<file path="src/rtl/multicycle_ctrl.sv">
// ==== multicycle_ctrl : RV32I multi-cycle control FSM (ILLEGAL_TRAP_EN adds HALT + illegal) ====
// ==== Rev 1.0                                                                               ====
`default_nettype none

module multicycle_ctrl #(
  parameter int TIMEOUT_CYCLES = 16,
  parameter int CNT_W          = 32
) (
  input  logic             clk,
  input  logic             rst_n,
  input  logic [6:0]       opcode,
  input  logic             zero,
  input  logic             mem_ready,
  output logic             mem_req,
  output logic             mem_we,
  output logic             ir_write,
  output logic             pc_write,
  output logic             pc_write_cond,
  output logic [1:0]       alu_op,
  output logic             f7_force0,
  output logic             alu_src_a,
  output logic [1:0]       alu_src_b,
  output logic             reg_write,
  output logic             mem_to_reg,
  output logic             timeout,
`ifdef ILLEGAL_TRAP_EN
  output logic             illegal,
`endif
  output logic [CNT_W-1:0] retired
);

  typedef enum logic [3:0] {
    S_IDLE     = 4'd0,
    S_FETCH    = 4'd1,
    S_DECODE   = 4'd2,
    S_EXEC_R   = 4'd3,
    S_EXEC_I   = 4'd4,
    S_WB_ALU   = 4'd5,
    S_MEM_ADDR = 4'd6,
    S_MEM_RD   = 4'd7,
    S_WB_MEM   = 4'd8,
    S_MEM_WR   = 4'd9,
    S_BRANCH   = 4'd10,
    S_HALT     = 4'd11
  } state_t;

  localparam logic [6:0] OP_R      = 7'b0110011;
  localparam logic [6:0] OP_I      = 7'b0010011;
  localparam logic [6:0] OP_LOAD   = 7'b0000011;
  localparam logic [6:0] OP_STORE  = 7'b0100011;
  localparam logic [6:0] OP_BRANCH = 7'b1100011;

  localparam int              WAIT_W    = $clog2(TIMEOUT_CYCLES);
  localparam logic [WAIT_W-1:0] WAIT_LAST = WAIT_W'(TIMEOUT_CYCLES - 1);

  state_t            state, state_nxt;
  logic              gap, gap_nxt;
  logic [WAIT_W-1:0] wait_cnt;
  logic              ready_ok;
  logic              wait_expired;
  logic              retire;

  assign ready_ok      = mem_req && mem_ready;
  assign wait_expired  = mem_req && !mem_ready && (wait_cnt == WAIT_LAST);
  assign timeout       = wait_expired;
  assign ir_write      = (state == S_FETCH) && ready_ok;
  assign pc_write      = (state == S_FETCH) && ready_ok;
  assign pc_write_cond = (state == S_BRANCH) && zero;

  // gap marks a FETCH cycle with mem_req held low after a request ended
  // (store completion or abort), so consecutive requests never merge.
  always_comb begin
    state_nxt = state;
    gap_nxt   = 1'b0;
    retire    = 1'b0;
    case (state)
      S_IDLE:   state_nxt = S_FETCH;
      S_FETCH: begin
        if (ready_ok) begin
          state_nxt = S_DECODE;
        end else if (wait_expired) begin
          state_nxt = S_FETCH;
          gap_nxt   = 1'b1;
        end
      end
      S_DECODE: begin
        case (opcode)
          OP_R:               state_nxt = S_EXEC_R;
          OP_I:               state_nxt = S_EXEC_I;
          OP_LOAD, OP_STORE:  state_nxt = S_MEM_ADDR;
          OP_BRANCH:          state_nxt = S_BRANCH;
`ifdef ILLEGAL_TRAP_EN
          default:            state_nxt = S_HALT;
`else
          default:            state_nxt = S_FETCH;
`endif
        endcase
      end
      S_EXEC_R, S_EXEC_I: state_nxt = S_WB_ALU;
      S_WB_ALU: begin
        state_nxt = S_FETCH;
        retire    = 1'b1;
      end
      S_MEM_ADDR: state_nxt = (opcode == OP_STORE) ? S_MEM_WR : S_MEM_RD;
      S_MEM_RD: begin
        if (ready_ok) begin
          state_nxt = S_WB_MEM;
        end else if (wait_expired) begin
          state_nxt = S_FETCH;
          gap_nxt   = 1'b1;
        end
      end
      S_WB_MEM: begin
        state_nxt = S_FETCH;
        retire    = 1'b1;
      end
      S_MEM_WR: begin
        if (ready_ok || wait_expired) begin
          state_nxt = S_FETCH;
          gap_nxt   = 1'b1;
          retire    = ready_ok;
        end
      end
      S_BRANCH: begin
        state_nxt = S_FETCH;
        retire    = 1'b1;
      end
      S_HALT:   state_nxt = S_HALT;
      default:  state_nxt = S_IDLE;
    endcase
  end

  // Moore outputs are registered from the next state so they line up with state.
  always_ff @(posedge clk) begin
    if (!rst_n) begin
      state      <= S_IDLE;
      gap        <= 1'b0;
      wait_cnt   <= '0;
      retired    <= '0;
      mem_req    <= 1'b0;
      mem_we     <= 1'b0;
      reg_write  <= 1'b0;
      mem_to_reg <= 1'b0;
      alu_op     <= 2'b00;
      f7_force0  <= 1'b0;
      alu_src_a  <= 1'b0;
      alu_src_b  <= 2'b00;
`ifdef ILLEGAL_TRAP_EN
      illegal    <= 1'b0;
`endif
    end else begin
      state      <= state_nxt;
      gap        <= gap_nxt;
      wait_cnt   <= (mem_req && !mem_ready && !wait_expired) ? wait_cnt + WAIT_W'(1) : '0;
      if (retire) retired <= retired + CNT_W'(1);
      mem_req    <= ((state_nxt == S_FETCH) && !gap_nxt) ||
                    (state_nxt == S_MEM_RD) || (state_nxt == S_MEM_WR);
      mem_we     <= (state_nxt == S_MEM_WR);
      reg_write  <= (state_nxt == S_WB_ALU) || (state_nxt == S_WB_MEM);
      mem_to_reg <= (state_nxt == S_WB_MEM);
`ifdef ILLEGAL_TRAP_EN
      illegal    <= (state_nxt == S_HALT);
`endif
      case (state_nxt)
        S_FETCH:    begin alu_src_a <= 1'b0; alu_src_b <= 2'b01; alu_op <= 2'b00; f7_force0 <= 1'b0; end
        S_EXEC_R:   begin alu_src_a <= 1'b1; alu_src_b <= 2'b00; alu_op <= 2'b10; f7_force0 <= 1'b0; end
        S_EXEC_I:   begin alu_src_a <= 1'b1; alu_src_b <= 2'b10; alu_op <= 2'b10; f7_force0 <= 1'b1; end
        S_WB_ALU:   ; // keep the EXEC selection while writing back
        S_MEM_ADDR: begin alu_src_a <= 1'b1; alu_src_b <= 2'b10; alu_op <= 2'b00; f7_force0 <= 1'b0; end
        S_BRANCH:   begin alu_src_a <= 1'b1; alu_src_b <= 2'b00; alu_op <= 2'b01; f7_force0 <= 1'b0; end
        default:    begin alu_src_a <= 1'b0; alu_src_b <= 2'b00; alu_op <= 2'b00; f7_force0 <= 1'b0; end
      endcase
    end
  end

endmodule

`default_nettype wire

</file>
<file path="config.mk">
export PLATFORM = asap7
export DESIGN_NAME = multicycle_ctrl
export DESIGN_NICKNAME = d
export VERILOG_FILES = /design/src/rtl/multicycle_ctrl.sv
export SDC_FILE = /design/constraint.sdc
export NUM_CORES = 1
export LEC_CHECK = 0
export BUFFER_PORTS_ARGS = -buffer_cell BUFx2_ASAP7_75t_R
export CAP_MARGIN = 20
export CORE_ASPECT_RATIO = 0.8
export CORE_MARGIN = 1
export CORE_UTILIZATION = 40
export CORNER = TC
export DETAILED_ROUTE_END_ITERATION = 8
export PLACE_DENSITY = 0.65
export SLEW_MARGIN = 25
export SYNTH_ARGS = -nofsm -noshare
export SYNTH_HDL_FRONTEND = slang
export SYNTH_SLANG_ARGS = --single-unit
</file>
<file path="constraint.sdc">
# times in ps, capacitances in fF
create_clock -name clk -period 450 [get_ports clk]
set_clock_uncertainty 15 [all_clocks]
set_input_delay 45 -clock clk [delete_from_list [all_inputs] [get_ports clk]]
set_output_delay 45 -clock clk [all_outputs]
set_load 2 [all_outputs]
</file>
==> summary.md <==
| Metric | Value |
|---|---|
| Crit path max fanout | `13` |
| Peak supply drop | `1.50 mV` |
| Reg clk slew, reported paths | `28 ps` |
| Die Ht | `11.1 microns` |
| Dominant cells by area after synthesis | `DFFHQNx1 35%, INVx1 6.8%, AND3x1 5.7%` |
| Post-synth cell types | `32` |
| CTS H-tree depth | `2` |
| Critical path class | `reg -> reg` |
| Yosys top cell by area | `DFFHQNx1` |
| Share of the synthesized area in the top cell type | `35.2%` |
| Mapped cell area | `around 41 sq um` |
| # DRC | `0` |
| Final worst path period share | `82.9%` |
| Run status | `finished, final reports clean` |
| Initial DRC Count | `84` |
| Final Hold Violating Endpoints | `0` |
| Most frequent cells in the layout | `64 x INVx1, 56 x BUFx2, 50 x DFFHQNx1` |
| Area growth from synthesis to layout | `14.6%` |
| Reg2reg path depth | `6` |
| Fin util | `47.0%` |
| R2r endpoint | `retired[17]` |
| Die ar. | `~150 sq um` |
| Min Clock Period, post-route | `373 ps` |
| Worst-Margin Slew | `105 ps` |
| Routed vias | `3,318` |
| Clock buffer count from CTS | `5` |
| Fin Setup TNS | `0 ps` |
| TritonCTS Sinks | `50` |
| I/O pin count | `57` |
| Core ar. | `around 100 sq um` |
| HPWL Detailed | `645 microns` |
| Average wire per standard cell | `1.82 microns` |
| # diodes | `0` |
| Slew Limit Fails | `0` |
| Vias in the first global route | `2,990` |
| Final wirelength | `854 microns` |
| Hold Slack | `around 16 ps` |
| Unrepaired setup endpoints after global routing | `false` |
| Root buffer cell | `BUFx4` |
| Share of cells above drive strength 1 | `roughly a third` |
| # nets final | `413` |
| Relative slew slack | `67.1%` |
| GRT Total Usage | `7.06%` |
| Syn avg cell area | `0.118 sq um` |
| Leak | `roughly 45 nW` |
| FMAX | `2680 MHz` |
| Hold buffers post-CTS | `0` |
| Largest registers | `retired (32), state (4), wait_cnt (4)` |
| ANT nets after route | `0` |
| PostCTS Resize Cnt | `0` |
| Max-cap viol count | `0` |
| Global-route wire length before repair | `1380 microns` |
| RR Startpoint | `state[2]` |
| DR vias/cell | `7.07` |
| Starting Density | `41.0%` |
| R2r setup slk | `77 ps` |
| Post-place setup slack | `85.0 ps` |
| Worst Setup SP | `state[2]` |
| Setup ws final | `77.1 ps` |
| Grt ovf | `0` |
| Pwr Density | `4900 mW/mm^2` |
| Pre-Repair DR Iteration Count | `4` |
| CP required | `490 ps` |
| Commonest non-fill, non-tap cell in the layout | `INVx1` |
| Reg with most FFs | `retired` |
| Critical Path Sink Type | `register` |
| Bufs on Longest Clock Path | `2` |
| Clock Latency Late Sink | `between 50 and 60 ps` |
| Crit start category | `register` |
| Seq cells post-synth | `50` |
| Post-CTS Setup Repair Bufs | `0` |
| Synthesized Nets | `363` |
| Synth warn | `1` |
| Routability cong. | `0.601` |
| Num rows | `33` |
| Chip width | `about 13 microns` |
| Setup Viol. Count Final | `0` |
| Worst Setup EP | `retired[17]` |
| Seq/Total Area, Yosys | `a little over a third` |
| TritonCTS clock tree | `built` |
| Largest net degree at the start of global routing | `26` |
| Max reg flops | `32` |
| Cells after Synth | `around 350` |
| Worst EP arrival | `roughly 410 ps` |
| Hold Crit Class | `in -> reg` |
| IO Port Bufs | `56` |
[cells in the mapped netlist, drive strengths merged]
library cell	number
AOI21	4
NAND3	1
AO21	24
INV	64
OR4	19
AOI211	1
OA211	7
AO211	1
DFFHQN	50
BUF	14
OA33	1
AND2	21
OR2	5
AO32	3
OAI21	6
OR3	27
XOR2	1
OR5	4
AND4	8
XNOR2	3
NOR2	16
NAND2	10
OA31	3
MAJ	1
AO31	2
OA21	15
AND5	11
AND3	27
AOI221	3
[where the power goes]
group          total (mW)  internal (mW)  switching [mW]
combinational      0.0159        0.00684         0.00901
clock              0.0825         0.0397          0.0427
sequential          0.134          0.132         0.00198
[cell families (layout without fill, tap and decap cells)]
logic type	after synthesis	count (layout)	synth area share (%)
AND/OR/NAND/NOR	149	149	33.7
buffers and inverters	78	129	9.26
AO/OA/AOI/OAI	70	70	20.0
flip-flops	50	50	35.2
XOR/XNOR	4	4	1.55
adder cells (fa/ha/maj)	1	1	0.317
[worst max-delay path, stage by stage, from the launching register on]
cell and delay (ps):
DFFHQNx1 83, INVx1 42, OR4x1 49, AOI21x1 30, OAI21x1 49, OR5x1 61, OA211x2 39
[final cells by class]
| type | count | area [sq um] |
|---|---|---|
| sequential | 50 | 14.6 |
| clock inverter | 1 | 0.0729 |
| fill | 551 | 53.6 |
| clock buffer | 7 | 0.919 |
| tap | 66 | 1.92 |
| inverter | 64 | 2.80 |
| multi-input combinational | 224 | 23.0 |
| timing repair buffer | 57 | 4.17 |
[stage by stage]
| stage | instance area, sq um | power [mW] | instances |
|---|---|---|---|
| after floorplan | 41.4 | 0.152 | 352 |
| after global placement | 46.5 | 0.156 | 461 |
| final | 47.5 | 0.233 | 469 |
| after CTS | 47.5 | 0.234 | 469 |
| after global routing | 47.5 | 0.238 | 469 |
| after detailed placement | 46.5 | 0.156 | 461 |
[per-layer routing]
layer  vias up  global-route usage [%]  wire (microns)
M6           0                       0               0
M7           -                       0               0
M4          38                    2.69              86
M1        1331                       -               -
M3         210                    11.8             360
M5           0                    2.14              31
M2        1739                    18.1             377
[worst min-delay path by stage]
| stage | to | slack [ps] | depth (start not counted) | from |
|---|---|---|---|---|
| 5_1_grt | mem_to_reg | 15 | 3 | mem_ready |
| 2_1_floorplan | retired[9] | 42 | 1 | retired[9] |
| 6_report | mem_to_reg | 16 | 3 | mem_ready |
| 4_1_cts | mem_to_reg | 14 | 3 | mem_ready |
| 3_5_place_dp | retired[9] | 46 | 1 | retired[9] |
| 3_3_place_gp | retired[9] | 47 | 1 | retired[9] |
Note: power is estimated with default switching activity, not from simulation.
